--- src/rtl/sqrt_prenorm_pipelined_pkg.sv ---
// Shared sizing constants for the square-root pre-normalizer and its
// neighbours (sqrt_pipelined core, lzc_pair).
package sqrt_prenorm_pipelined_pkg;

  localparam int DEF_BITS       = 32;
  localparam int DEF_CORE_LAT   = 31;
  localparam int DEF_SHIFT_W    = $clog2(DEF_BITS);
  localparam int PRENORM_STAGES = 3;
  // The core samples x_norm one edge after stage 3 updates it.
  localparam int CORE_SAMPLE    = 1;

  function automatic int sb_depth(input int core_lat);
    return core_lat + CORE_SAMPLE;
  endfunction

  function automatic int inflight_max(input int core_lat);
    return PRENORM_STAGES + CORE_SAMPLE + core_lat;
  endfunction

  function automatic int inflight_w(input int core_lat);
    int w;
    w = $clog2(inflight_max(core_lat) + 1);
    return (w < 6) ? 6 : w;
  endfunction

  localparam int DEF_SB_DEPTH     = DEF_CORE_LAT + CORE_SAMPLE;
  localparam int DEF_INFLIGHT_MAX = PRENORM_STAGES + CORE_SAMPLE + DEF_CORE_LAT;

endpackage

--- src/rtl/sqrt_prenorm_pipelined_lzc_pair.sv ---
// Combinational leading-zero counter returning lz (0..BITS) and the
// even-shift pair count k = floor(lz/2).
module lzc_pair
  import sqrt_prenorm_pipelined_pkg::*;
#(
  parameter int BITS = DEF_BITS
) (
  input  logic [BITS-1:0]           data,
  output logic [$clog2(BITS+1)-1:0] lz,
  output logic [$clog2(BITS)-1:0]   k
);

  localparam int LZW = $clog2(BITS + 1);
  localparam int SW  = $clog2(BITS);

  logic found;

  always_comb begin
    lz    = LZW'(BITS);
    found = 1'b0;
    for (int i = BITS - 1; i >= 0; i--) begin
      if (!found && data[i]) begin
        lz    = LZW'(BITS - 1 - i);
        found = 1'b1;
      end
    end
    k = SW'(lz >> 1);
  end

endmodule

--- src/rtl/sqrt_prenorm_pipelined.sv ---
// Three-stage operand normalizer in front of sqrt_pipelined, plus the
// {k, zero, valid} sideband delay line and in-flight token counter.
module sqrt_prenorm_pipelined
  import sqrt_prenorm_pipelined_pkg::*;
#(
  parameter int BITS     = DEF_BITS,
  parameter int CORE_LAT = DEF_CORE_LAT
) (
  input  logic                    clk,
  input  logic                    rst,
  input  logic [BITS-1:0]         x_in,
  input  logic                    x_vld,
  output logic [BITS-1:0]         x_norm,
  output logic                    norm_vld,
  output logic [$clog2(BITS)-1:0] sb_shift,
  output logic                    sb_zero,
  output logic                    sb_vld,
  output logic                    busy
);

  localparam int SW       = $clog2(BITS);
  localparam int LZW      = $clog2(BITS + 1);
  localparam int SB_DEPTH = sb_depth(CORE_LAT);
  localparam int CNT_W    = inflight_w(CORE_LAT);
  localparam int CNT_MAX  = inflight_max(CORE_LAT);

  // Stage 1: raw capture, data is never gated by valid.
  logic [BITS-1:0] s1_data_reg;
  logic            s1_vld_reg;

  always_ff @(posedge clk) begin
    if (rst) begin
      s1_data_reg <= '0;
      s1_vld_reg  <= 1'b0;
    end else begin
      s1_data_reg <= x_in;
      s1_vld_reg  <= x_vld;
    end
  end

  // Stage 2: leading-zero count and even shift pairing.
  logic [LZW-1:0]  lz;
  logic [SW-1:0]   lz_k;
  logic [BITS-1:0] s2_data_reg;
  logic [SW-1:0]   s2_k_reg;
  logic            s2_zero_reg;
  logic            s2_vld_reg;

  lzc_pair #(
    .BITS(BITS)
  ) u_lzc (
    .data(s1_data_reg),
    .lz  (lz),
    .k   (lz_k)
  );

  always_ff @(posedge clk) begin
    if (rst) begin
      s2_data_reg <= '0;
      s2_k_reg    <= '0;
      s2_zero_reg <= 1'b0;
      s2_vld_reg  <= 1'b0;
    end else begin
      s2_data_reg <= s1_data_reg;
      s2_k_reg    <= lz_k;
      s2_zero_reg <= (lz == LZW'(BITS));
      s2_vld_reg  <= s1_vld_reg;
    end
  end

  // Stage 3: shift by an even amount so the square root stays exact in k.
  logic [BITS-1:0] x_norm_next;
  logic [BITS-1:0] x_norm_reg;
  logic [SW-1:0]   s3_k_reg;
  logic            s3_zero_reg;
  logic            norm_vld_reg;

  always_comb begin
    x_norm_next = s2_data_reg << {s2_k_reg, 1'b0};
    if (s2_zero_reg) begin
      x_norm_next = '0;
    end
  end

  always_ff @(posedge clk) begin
    if (rst) begin
      x_norm_reg   <= '0;
      s3_k_reg     <= '0;
      s3_zero_reg  <= 1'b0;
      norm_vld_reg <= 1'b0;
    end else begin
      x_norm_reg   <= x_norm_next;
      s3_k_reg     <= s2_zero_reg ? '0 : s2_k_reg;
      s3_zero_reg  <= s2_zero_reg;
      norm_vld_reg <= s2_vld_reg;
    end
  end

  // Sideband line: element 0 mirrors the core's sampling edge, the last
  // element lines up with osqrt.
  logic [SW-1:0] sb_k_reg    [SB_DEPTH];
  logic          sb_zero_reg [SB_DEPTH];
  logic          sb_vld_reg  [SB_DEPTH];

  always_ff @(posedge clk) begin
    if (rst) begin
      for (int i = 0; i < SB_DEPTH; i++) begin
        sb_k_reg[i]    <= '0;
        sb_zero_reg[i] <= 1'b0;
        sb_vld_reg[i]  <= 1'b0;
      end
    end else begin
      sb_k_reg[0]    <= s3_k_reg;
      sb_zero_reg[0] <= s3_zero_reg;
      sb_vld_reg[0]  <= norm_vld_reg;
      for (int i = 1; i < SB_DEPTH; i++) begin
        sb_k_reg[i]    <= sb_k_reg[i-1];
        sb_zero_reg[i] <= sb_zero_reg[i-1];
        sb_vld_reg[i]  <= sb_vld_reg[i-1];
      end
    end
  end

  // A token stays counted until the cycle its sb_vld is presented.
  logic [CNT_W-1:0] inflight_reg;
  logic [CNT_W-1:0] inflight_next;

  always_comb begin
    inflight_next = inflight_reg;
    if (x_vld && !sb_vld) begin
      inflight_next = inflight_reg + CNT_W'(1);
    end else if (sb_vld && !x_vld) begin
      inflight_next = inflight_reg - CNT_W'(1);
    end
  end

  always_ff @(posedge clk) begin
    if (rst) begin
      inflight_reg <= '0;
    end else begin
      inflight_reg <= inflight_next;
    end
  end

  assert property (@(posedge clk) disable iff (rst)
    !(x_vld && !sb_vld && (inflight_reg == CNT_W'(CNT_MAX))));

  assert property (@(posedge clk) disable iff (rst)
    !(sb_vld && !x_vld && (inflight_reg == '0)));

  assign x_norm   = x_norm_reg;
  assign norm_vld = norm_vld_reg;
  assign sb_shift = sb_k_reg[SB_DEPTH-1];
  assign sb_zero  = sb_zero_reg[SB_DEPTH-1];
  assign sb_vld   = sb_vld_reg[SB_DEPTH-1];
  assign busy     = (inflight_reg != '0);

endmodule

--- config.mk ---
export PLATFORM = ihp-sg13g2
export DESIGN_NAME = sqrt_prenorm_pipelined
export DESIGN_NICKNAME = d
export VERILOG_FILES = /design/src/rtl/sqrt_prenorm_pipelined_pkg.sv /design/src/rtl/sqrt_prenorm_pipelined_lzc_pair.sv /design/src/rtl/sqrt_prenorm_pipelined.sv
export SDC_FILE = /design/constraint.sdc
export NUM_CORES = 1
export LEC_CHECK = 0
export ABC_AREA = 1
export BUFFER_PORTS_ARGS = -buffer_cell sg13g2_buf_2
export CAP_MARGIN = 20
export CORE_ASPECT_RATIO = 1.5
export CORE_MARGIN = 35
export CORE_UTILIZATION = 58
export DETAILED_ROUTE_END_ITERATION = 7
export GPL_ROUTABILITY_DRIVEN = 0
export PLACE_DENSITY_LB_ADDON = 0.15
export SLEW_MARGIN = 20
export SYNTH_ARGS = -nofsm -noshare
export SYNTH_HDL_FRONTEND = slang
export SYNTH_HIERARCHICAL = 1
export SYNTH_SLANG_ARGS = --single-unit
--- constraint.sdc ---
create_clock -name clk -period 2.45 [get_ports clk]
set_clock_uncertainty 0.15 [all_clocks]
set_input_delay 0.49 -clock clk [delete_from_list [all_inputs] [get_ports clk]]
set_output_delay 0.49 -clock clk [all_outputs]
set_load 0.005 [all_outputs]
==> Word level (Yosys, flattened, before mapping) <==
Memory sizes are Yosys's and may differ from the RTL's.
Index checks and enable logic that the tools add are counted.
Widths: inputs -> output; s select.
{ "word_totals": {"inputBits": 35, "mem_bits_rw": 224, "memories": 3, "wordCells": 347, "output_inout_bits": 41, "reg_bits": 117} }
{ "classes": {"n_addsub": 2, "shifts": 1, "bitwise": 96, "n_reduce_logical": 69, "mux": 164, "n_eq_ne": 1} }
{ "mem_list": {"columns": ["name", "depth", "word_bits", "read_ports", "rd_ports_with_merged_regs", "wr", "line_no", "rtl"], "rows": [
  ["sb_k_reg", 32, 5, 32, 0, 32, "sqrt_prenorm_pipelined.sv:101", "logic [SW-1:0] sb_k_reg [SB_DEPTH];"],
  ["sb_vld_reg", 32, 1, 32, 0, 32, "sqrt_prenorm_pipelined.sv:103", "logic sb_vld_reg [SB_DEPTH];"],
  ["sb_zero_reg", 32, 1, 32, 0, 32, "sqrt_prenorm_pipelined.sv:102", "logic sb_zero_reg [SB_DEPTH];"]
]} }
{ "op_table": {"columns": ["op", "n"], "rows": [
  ["$mux 6", 34],
  ["$mux 5", 32],
  ["$mux 1", 98],
  ["$or 1x1->1", 96],
  ["$logic_and 1x1->1", 33],
  ["$logic_not 1->1", 33],
  ["$shl 32x6->32", 1],
  ["$add 6x1->6 const B", 1],
  ["$eq 6x6->1 const B", 1],
  ["$reduce_bool 6->1", 1],
  ["$sub 6x1->6 const B", 1],
  ["$reduce_bool 2->1", 1],
  ["$reduce_or 2->1", 1]
]} }

==> Depth between registers and ports, before layout <==
Gate-level depths: netlist (run 1).
{ "logic_depth": {"word_depth": 95, "depth_mapped": 16, "ltp_nobuf": 15} }

==> Cells and area by module <==
The synthesis (run 1) kept the hierarchy.
{ "modules_own_cells": {"columns": ["module", "area_each_um2", "seq_area_each_um2", "cells_each", "instances"], "rows": [
  ["sqrt_prenorm_pipelined", 22634.6, 16705.2, 1001, 1],
  ["lzc_pair", 994.3, 0.0, 117, 1]
]} }

==> Least setup slack after synthesis (run 1) <==
OpenSTA, ideal clock, no wires.
{ "synth_path": {"kind": "register to register", "from": "register s1_data_reg[28]", "to": "register s2_zero_reg", "t_arrival_ns": 1.420, "t_required_ns": 2.161, "slack_ns": 0.741, "synth_period_minus_slack_ns": 1.709, "setup_time_ns": 0.139, "n_path_buf": 1, "path_stages_with_launch": 13, "path_cell_list": "dfrbpq_1 > nor2_2 > nand2_2 > nor2_2 > nand4_1 > nor3_2 > nand3_1 > nor2_2 > nand3_1 > nor3_1 > buf_1 > nand3b_1 > nor4_1"} }
{ "synth_between": {"elab_chain_len": 87, "word_cells_on_any_way": 115, "classes_between": "1 x eq/ne; 57 x mux; 57 x reduce/logical"} }
{ "synth_rtl": {"columns": ["element", "line_no", "rtl"], "rows": [
  ["start: declaration", "sqrt_prenorm_pipelined.sv:28", "logic [BITS-1:0] s1_data_reg;"],
  ["start signal: assignment", "sqrt_prenorm_pipelined.sv:36", "s1_data_reg <= x_in;"],
  ["$logic_and 1x1->1 *", "sqrt_prenorm_pipelined_lzc_pair.sv:22", "if (!found && data[i]) begin"],
  ["$mux 1", "sqrt_prenorm_pipelined_lzc_pair.sv:22", null],
  ["$logic_not 1->1", "sqrt_prenorm_pipelined_lzc_pair.sv:22", null],
  ["$logic_and 1x1->1", "sqrt_prenorm_pipelined_lzc_pair.sv:22", null],
  ["$mux 1", "sqrt_prenorm_pipelined_lzc_pair.sv:22", null],
  ["$logic_not 1->1", "sqrt_prenorm_pipelined_lzc_pair.sv:22", null],
  ["$logic_and 1x1->1", "sqrt_prenorm_pipelined_lzc_pair.sv:22", null],
  ["$mux 1", "sqrt_prenorm_pipelined_lzc_pair.sv:22", null],
  ["[72 not listed]", null, null],
  ["$logic_not 1->1", "sqrt_prenorm_pipelined_lzc_pair.sv:22", null],
  ["$logic_and 1x1->1", "sqrt_prenorm_pipelined_lzc_pair.sv:22", null],
  ["$mux 1", "sqrt_prenorm_pipelined_lzc_pair.sv:22", null],
  ["$logic_not 1->1", "sqrt_prenorm_pipelined_lzc_pair.sv:22", null],
  ["$logic_and 1x1->1", "sqrt_prenorm_pipelined_lzc_pair.sv:22", null],
  ["$mux 6 *", "sqrt_prenorm_pipelined_lzc_pair.sv:22", null],
  ["via lz_k[4]", "sqrt_prenorm_pipelined.sv:43", "logic [SW-1:0] lz_k;"],
  ["$eq 6x6->1 *", "sqrt_prenorm_pipelined.sv:66", "s2_zero_reg <= (lz == LZW'(BITS));"],
  ["end signal: assignment", "sqrt_prenorm_pipelined.sv:66", null],
  ["end: declaration", "sqrt_prenorm_pipelined.sv:46", "logic s2_zero_reg;"]
]} }
Mark *: on every way through the listed nets, which the timed path passes. The rest lies on a longest branch.
A chain may end at the register's enable or synchronous reset.

==> Final worst setup path (run 1) <==
{ "layout_path": {"from": "register s1_data_reg[15]", "to": "register s2_zero_reg"} }
{ "layout_between": {"elab_chain_len": 48, "word_cells_on_any_way": 63, "classes_between": "1 x eq/ne; 31 x mux; 31 x reduce/logical"} }
{ "layout_rtl": {"columns": ["element", "line_no"], "rows": [
  ["$logic_and 1x1->1 *", "sqrt_prenorm_pipelined_lzc_pair.sv:22"],
  ["$mux 1", "sqrt_prenorm_pipelined_lzc_pair.sv:22"],
  ["$logic_not 1->1", "sqrt_prenorm_pipelined_lzc_pair.sv:22"],
  ["$logic_and 1x1->1", "sqrt_prenorm_pipelined_lzc_pair.sv:22"],
  ["$mux 1", "sqrt_prenorm_pipelined_lzc_pair.sv:22"],
  ["$logic_not 1->1", "sqrt_prenorm_pipelined_lzc_pair.sv:22"],
  ["$logic_and 1x1->1", "sqrt_prenorm_pipelined_lzc_pair.sv:22"],
  ["$mux 1", "sqrt_prenorm_pipelined_lzc_pair.sv:22"],
  ["[33 not listed]", null],
  ["$logic_not 1->1", "sqrt_prenorm_pipelined_lzc_pair.sv:22"],
  ["$logic_and 1x1->1", "sqrt_prenorm_pipelined_lzc_pair.sv:22"],
  ["$mux 1", "sqrt_prenorm_pipelined_lzc_pair.sv:22"],
  ["$logic_not 1->1", "sqrt_prenorm_pipelined_lzc_pair.sv:22"],
  ["$logic_and 1x1->1", "sqrt_prenorm_pipelined_lzc_pair.sv:22"],
  ["$mux 6 *", "sqrt_prenorm_pipelined_lzc_pair.sv:22"],
  ["via lz_k[4]", "sqrt_prenorm_pipelined.sv:43"],
  ["$eq 6x6->1 *", "sqrt_prenorm_pipelined.sv:66"]
]} }
Marked as above.

==> results.toml, run 1 <==
[clocking]
clockRootBuffer = "buf_8"
h-tree-depth = 3
clk_latency_ns = 0.31
numCtsBuffers = 52
cts_tree = "done"
ctsHoldBuffers = 0
post_cts_resized = 0
postCtsSetupBuffers = 0
clkTransAtPathRegs_ns = 0.02
cts_sinks = 341
clk_path_buf_depth = 3

[final_layout]
fill_cells = 1709
nets = 1633
antennaDiodeCount = 0
largest_reg_flops = 160
drive_gt1_share_pct = 10.5
design_area_sq_um = 29200
syn2layout_area_growth_pct = 23.4

[synthesis]
seq_area_frac_synth_pct = 70.7
synthTopCellsByArea = "dfrbpq_1 71%, nor2b_1 12%, nand2_1 2.2%"
synthCells = 1118
ys_ff_latch = 341
synth_top_area_share_pct = 70.7
yosysWarningCount = 4
synth.distinct_cells = 32
synth.largest_area_cell = "dfrbpq_1"
synth-main-ff-cell = "dfrbpq_1"
synth_area_sq_um = 23600
synth.avg_cell_area_sq_um = 21.1

[worst_setup_path]
startpoint_type = "register"
r2r-end = "s2_zero_reg"
crit_type = "register to register"
path_max_fanout = 4
reg2reg_depth = 11
regToRegSetupSlack_ns = 0.57
critical_path_required_ns = 2.47
setup.worst_path.end_class = "register"
reg2reg_from = "s1_data_reg[15]"
worstPathArrival_ns = 1.90

[floorplan]
die_x_um = 235
rows = 64
tapCellCount = 0
ioPinCount = 76
dieArea_sq_um = 74500
core-area_sq_um = 39800
die_y_um = 317
start_util_pct = 59.3

[timing]
slew_violations = 0
fin_tns_setup_ns = 0
drv_fanout = 0
rsz0062_at_grt = "no"
finalCritPeriodShare_pct = 76.9
hold-worst-slack_ns = 0.105
finalHoldViolCount = 0
setup_violations = 0
tightestPinTransition_ns = 0.251
min_period_ns = 1.88
max_slew_margin_pct = 90.0
fmax_mhz = 531

[place]
place_hpwl_mm = 24.9
placed_area_sq_um = 26700
port_buffers = 75

[worst_hold_path]
hold_end = "sb_k_reg[0][155]"
hold-path-cell-count = 1
hp-class = "register to register"
min_from = "sb_k_reg[0][150]"

[global_route]
grt_first_pass_wirelength_mm = 51.5
antenna_found_initial = 1
grt-ovfl-total = 0
grt_pass1_vias = 8056
grt_max_degree = 9
track_usage_pct = 5.76

[drt]
drc = 0
routed-via-count = 7773
ant_nets = 0
drt-initial-drc-count = 397
drt-wirelength-per-cell_um = 20.1
wl_mm = 32.2
viasPerCell = 4.85
drt-pass1-iter-count = 4

[power_and_ir_drop]
powerDensity_nw_per_um2 = 439
p_leak_nw = 849
vdd_ir_drop_max_mv = 8.79

[outcome]
status = "completed"

[job]
cap_violations = 0
==> Yosys cell counts (2+ instances only) <==
library cell	number
a21o_1	7
a21oi_1	51
a21oi_2	5
and2_1	11
buf_1	47
buf_2	10
buf_4	5
buf_8	4
dfrbpq_1	341
inv_1	44
inv_2	4
mux2_1	10
nand2_1	73
nand2_2	3
nand2b_1	21
nand3_1	27
nand3b_1	2
nand4_1	7
nor2_1	55
nor2_2	14
nor2b_1	308
nor3_1	7
nor3_2	7
nor4_1	2
o21ai_1	46
==> routing by layer <==
| layer | global-route usage [%] | wire length (um) | share of wire, % | vias up |
|---|---|---|---|---|
| Metal5 | 0 | 0 | 0 | - |
| Metal4 | 0 | 620 | 1.9 | 0 |
| Metal3 | 8.47 | 13000 | 40 | 121 |
| Metal2 | 15.2 | 18600 | 58 | 3217 |
| Metal1 | - | - | - | 4435 |
==> logic make-up (layout without fill, tap and decap cells) <==
group / Yosys count / count (layout) / share of synthesized area [%]
AOI/OAI and AO/OA: 110 / 110 / 4.47
xor gates and xnor gates: 2 / 2 / 0.123
buffers and inverters: 116 / 260 / 3.79
DFF: 341 / 341 / 70.7
muxes: 10 / 10 / 0.768
other: 1 / 341 / 0.0307
and+or+nand+nor: 538 / 538 / 20.1
==> critical path, stage by stage, from the launching register on <==
cell and delay, ns:
dfrbpq_1 0.22, nor3_2 0.14, nand3_1 0.16, nor3_2 0.13
nand2_1 0.09, inv_1 0.06, nand3_1 0.15, nor2_2 0.09
nand3_1 0.16, nor3_1 0.17, nand3b_1 0.12, nor4_1 0.10
==> layout make-up <==
class,count,area [sq um],share of cell area [%]
repair buffers,152,1240,4.26
flip-flops and latches,341,16700,57.3
inverters,50,298,1.02
tie cells,341,2470,8.49
clock buffers,58,2410,8.28
multi-input cells,660,6020,20.7
==> power breakdown <==
part	total [mW]	switching, mW	internal [mW]
clock network	4.63	1.50	3.13
registers	7.70	0.0388	7.66
logic	0.454	0.286	0.167
==> metrics by stage <==
step                setup WS (ns)  std cells  utilization [%]  power, mW
CTS                         0.591       1602             73.2       12.9
global route                0.394       1602             73.2       13.1
detailed placement          0.608       1544             67.1       8.21
finish                      0.567       1602             73.2       12.8
floorplan                   0.741       1458                -       8.08
global placement            0.630       1544             67.1       8.20
==> how the worst max path moves through the flow <==
stage,startpoint,to,slack [ns]
after floorplan,s1_data_reg[28],s2_zero_reg,0.74
after global placement,s1_data_reg[15],s2_zero_reg,0.63
after detailed placement,s1_data_reg[15],s2_zero_reg,0.61
after CTS,s1_data_reg[15],s2_zero_reg,0.59
after global routing,s1_data_reg[15],s2_zero_reg,0.39
final,s1_data_reg[15],s2_zero_reg,0.57
==> cells in the final DEF, fill, tap and decap left out, types with 10 or more instances in the layout <==
cell	synthesis	final
a21oi_1	51	51
and2_1	11	11
buf_1	47	76
buf_16	0	48
buf_2	10	76
buf_8	4	10
dfrbpq_1	341	341
inv_1	44	44
mux2_1	10	10
nand2_1	73	73
nand2b_1	21	21
nand3_1	27	27
nor2_1	55	55
nor2_2	14	14
nor2b_1	308	308
o21ai_1	46	46
tiehi	1	341
Power figures use the tool's default switching activity.
==> run 2: changes to the inputs <==
==> constraint.sdc (replaced) <==
create_clock -name clk -period 1.9 [get_ports clk]
set_clock_uncertainty 0.15 [all_clocks]
set_input_delay 0.38 -clock clk [delete_from_list [all_inputs] [get_ports clk]]
set_output_delay 0.38 -clock clk [all_outputs]
set_load 0.005 [all_outputs]
==> results.toml, run 2 (synthesis results as in run 1) <==
[floorplan]
ioPinCount = 76
die_x_um = 235
die_y_um = 317
rows = 64
core-area_sq_um = 39800
tapCellCount = 0
start_util_pct = 59.3
dieArea_sq_um = 74500

[place]
place_hpwl_mm = 25.3
port_buffers = 75
placed_cells = 1547
placed_area_sq_um = 26800
dpl_worst_slack_ns = 0.115

[final_layout]
largest_reg_flops = 160
utilization_pct = 73.4
layout_common_cells = "341 x dfrbpq_1, 341 x tiehi, 308 x nor2b_1"
finalNonFillerCells = 1609
drive_gt1_share_pct = 11.0
nets = 1640
syn2layout_area_growth_pct = 23.7
design_area_sq_um = 29200
antennaDiodeCount = 0

[timing]
setup_slack_ns = 0.0877
finalHoldViolCount = 0
fin_tns_setup_ns = 0
tightestPinTransition_ns = 0.229
setup_violations = 0
fmax_mhz = 552
min_period_ns = 1.81
drv_fanout = 0
finalCritPeriodShare_pct = 95.4
hold-worst-slack_ns = 0.0698
slew_violations = 0
max_slew_margin_pct = 90.9

[drt]
drt-wirelength-per-cell_um = 20.4
drt-pass1-iter-count = 5
drt-initial-drc-count = 330
ant_nets = 0
viasPerCell = 4.93
wl_mm = 32.9
drc = 0
routed-via-count = 7939

[worst_setup_path]
critical_path_required_ns = 1.94
startpoint_type = "register"
crit_type = "register to register"
slowest_delay_ns = 0.20
setup.worst_path.end_class = "register"
path_cells = "nor3_2, nand3_1, nor3_2, nand2_2, inv_1, nand3_1, nor2_2, nand3_1, buf_4, nor3_2, nor2_2, nand2_1, nor2b_1"
worstPathArrival_ns = 1.85
path_max_fanout = 4
crit_path_top_delay_cell = "dfrbpq_1"

[global_route]
grt-ovfl-total = 0
antenna_found_initial = 0
grt_first_pass_wirelength_mm = 52.9
grt_pass1_vias = 8365
track_usage_pct = 5.86
grt_max_degree = 9

[power_and_ir_drop]
vdd_ir_drop_max_mv = 4.38
p_leak_nw = 849
power_mw = 16.5
powerDensity_nw_per_um2 = 565

[clocking]
clk_path_buf_depth = 3
ctsHoldBuffers = 0
numCtsBuffers = 52
clockRootBuffer = "buf_8"
clkTransAtPathRegs_ns = 0.02
clk_latency_ns = 0.31
h-tree-depth = 3
cts_sinks = 341
cts_tree = "done"

[outcome]
status = "completed"

[worst_hold_path]
hp-class = "input pin to register"

[job]
cap_violations = 0
==> run 2: repair_timing <==
item,CTS,global route
setup buffers,0,4
setup endpoints to repair,0,4
gates resized for setup,0,4
==> run 2: layout make-up <==
| class | instances | area (sq um) |
|---|---|---|
| Tie cell | 341 | 2470 |
| Inverter | 50 | 298 |
| Timing Repair Buffer | 159 | 1310 |
| Multi-Input combinational cell | 660 | 6040 |
| Fill cell | 1681 | 10600 |
| Sequential cell | 341 | 16700 |
| Clock buffer | 58 | 2410 |
==> run 2: worst max-delay path, delay by kind of cell (launching register included) <==
family,cells,cell delay [ns]
AND/OR/NAND/NOR,11,1.17
buffers and inverters,2,0.15
flip-flops,1,0.20
==> run 2: final timing paths <==
| path | from | endpoint | slack, ns | cells after the start |
|---|---|---|---|---|
| min reg2reg | sb_k_reg[0][121] | sb_k_reg[0][126] | 0.10 | 1 |
| min | x_in[7] | s1_data_reg[7] | 0.07 | 2 |
| max | s1_data_reg[14] | s2_k_reg[1] | 0.09 | 13 |
| max reg2reg | s1_data_reg[14] | s2_k_reg[1] | 0.09 | 13 |
==> run 2: routing by layer <==
layer / GRT usage (%) / wire length (um)
Metal2: 15.2 / 18700
Metal5: 0 / 0
Metal4: 0.136 / 850
Metal3: 8.74 / 13300
==> run 2: power breakdown <==
group,internal (mW),switching [mW]
Sequential,9.88,0.0473
Combinational,0.219,0.378
Clock,4.03,1.95
Total,14.1,2.37
==> run 3: changes to the inputs <==
--- a/config.mk
+++ b/config.mk
@@ -10,7 +10,7 @@
 export CAP_MARGIN = 20
 export CORE_ASPECT_RATIO = 1.5
 export CORE_MARGIN = 35
-export CORE_UTILIZATION = 58
+export CORE_UTILIZATION = 60
 export DETAILED_ROUTE_END_ITERATION = 7
 export GPL_ROUTABILITY_DRIVEN = 0
 export PLACE_DENSITY_LB_ADDON = 0.15
==> constraint.sdc (replaced) <==
create_clock -name clk -period 2.25 [get_ports clk]
set_clock_uncertainty 0.15 [all_clocks]
set_input_delay 0.45 -clock clk [delete_from_list [all_inputs] [get_ports clk]]
set_output_delay 0.45 -clock clk [all_outputs]
set_load 0.005 [all_outputs]
==> results.toml, run 3 (synthesis results as in run 1) <==
[final_layout]
utilization_pct = 75.7
design_area_sq_um = 29200
layout_common_cells = "341 x dfrbpq_1, 341 x tiehi, 308 x nor2b_1"
antennaDiodeCount = 0
drive_gt1_share_pct = 10.5
largest_reg_flops = 160
syn2layout_area_growth_pct = 23.4
fill_cells = 1554
nets = 1634

[drt]
viasPerCell = 4.89
routed-via-count = 7841
drt-initial-drc-count = 391
drt-wirelength-per-cell_um = 20.8
drc = 0
drt-pass1-iter-count = 5
ant_nets = 0
wl_mm = 33.3
metal4WireLength_um = 814
wl_metal3_mm = 13.4
wl_metal2_mm = 19.1

[worst_setup_path]
crit_type = "register to register"
r2r-end = "s2_zero_reg"
path_max_fanout = 4
setup.worst_path.end_class = "register"
critical_path_required_ns = 2.27
reg2reg_from = "s1_data_reg[14]"
reg2reg_depth = 11
regToRegSetupSlack_ns = 0.43
worstPathArrival_ns = 1.85
startpoint_type = "register"

[clocking]
numCtsBuffers = 52
post_cts_resized = 0
clk_path_buf_depth = 3
ctsHoldBuffers = 0
cts_sinks = 341
postCtsSetupBuffers = 0
clkTransAtPathRegs_ns = 0.03
clk_latency_ns = 0.32
clockRootBuffer = "buf_8"
cts_tree = "done"
h-tree-depth = 3

[floorplan]
dieArea_sq_um = 72600
die_x_um = 232
ioPinCount = 76
core-area_sq_um = 38500
die_y_um = 313
start_util_pct = 61.3
rows = 63
tapCellCount = 0

[place]
placed_area_sq_um = 26700
port_buffers = 75
place_hpwl_mm = 25.6
dpl_worst_slack_ns = 0.444

[global_route]
grt_first_pass_wirelength_mm = 52.5
antenna_found_initial = 0
grt-ovfl-total = 0
grt_pass1_vias = 8089
grt_max_degree = 9
track_usage_pct = 6.04

[timing]
fin_tns_setup_ns = 0
setup_violations = 0
slew_violations = 0
setup_slack_ns = 0.426
fmax_mhz = 548
min_period_ns = 1.82
finalHoldViolCount = 0
finalCritPeriodShare_pct = 81.1
drv_fanout = 0
tightestPinTransition_ns = 0.211
rsz0062_at_grt = "no"
max_slew_margin_pct = 91.6

[power_and_ir_drop]
powerDensity_nw_per_um2 = 478
p_leak_nw = 776
vdd_ir_drop_max_mv = 5.68
power_mw = 13.9

[worst_hold_path]
hold-path-cell-count = 1
hp-class = "register to register"
min_from = "sb_k_reg[0][67]"
hold_end = "sb_k_reg[0][72]"

[job]
cap_violations = 0

[outcome]
status = "completed"
==> run 3: how the worst max path moves through the flow <==
stage,from,to,slack [ns],cells past startpoint
final,s1_data_reg[14],s2_zero_reg,0.43,11
after global routing,s1_data_reg[14],s2_zero_reg,0.26,11
after CTS,s1_data_reg[14],s2_zero_reg,0.43,11
after detailed placement,s1_data_reg[14],s2_zero_reg,0.44,11
after global placement,rst,sb_k_reg[0][152],0.48,7
after floorplan,s1_data_reg[28],s2_zero_reg,0.54,12
==> run 3: layer usage <==
| metal | GRT usage [%] | share of wire [%] | vias to the layer above |
|---|---|---|---|
| Metal1 | - | - | 4425 |
| Metal2 | 16.0 | 57 | 3293 |
| Metal3 | 8.77 | 40 | 123 |
| Metal4 | 0.112 | 2.4 | 0 |
| Metal5 | 0 | 0 | - |
==> run 3: power breakdown <==
group	internal, mW	switching [mW]
Combinational	0.182	0.313
Clock	3.41	1.66
Sequential	8.35	0.0428
Total	11.9	2.01
==> run 3: per-stage QoR <==
stage               hold slack, ns  cells
floorplan                   0.0964   1458
detailed placement          0.0992   1545
global placement            0.0978   1545
finish                       0.101   1603
global route                0.0935   1603
CTS                         0.0962   1603
==> run 3: critical path: stages (launching register included) <==
cell and delay (ns):
dfrbpq_1 0.20, nor3_2 0.14, nand3_1 0.17, nor3_2 0.14, nand2_1 0.10, inv_1 0.06, nand3_1 0.14, nor2_2 0.08
nand3_1 0.14, nor3_1 0.15, nand3b_1 0.12, nor4_1 0.10
==> run 3: area by class of cell <==
cell class	count	area, sq um	share of cell area (%)
Multi-Input combinational cell	660	6020	20.6
Tie cell	341	2470	8.49
Inverter	50	298	1.02
Sequential cell	341	16700	57.3
Timing Repair Buffer	153	1250	4.28
Clock buffer	58	2410	8.28
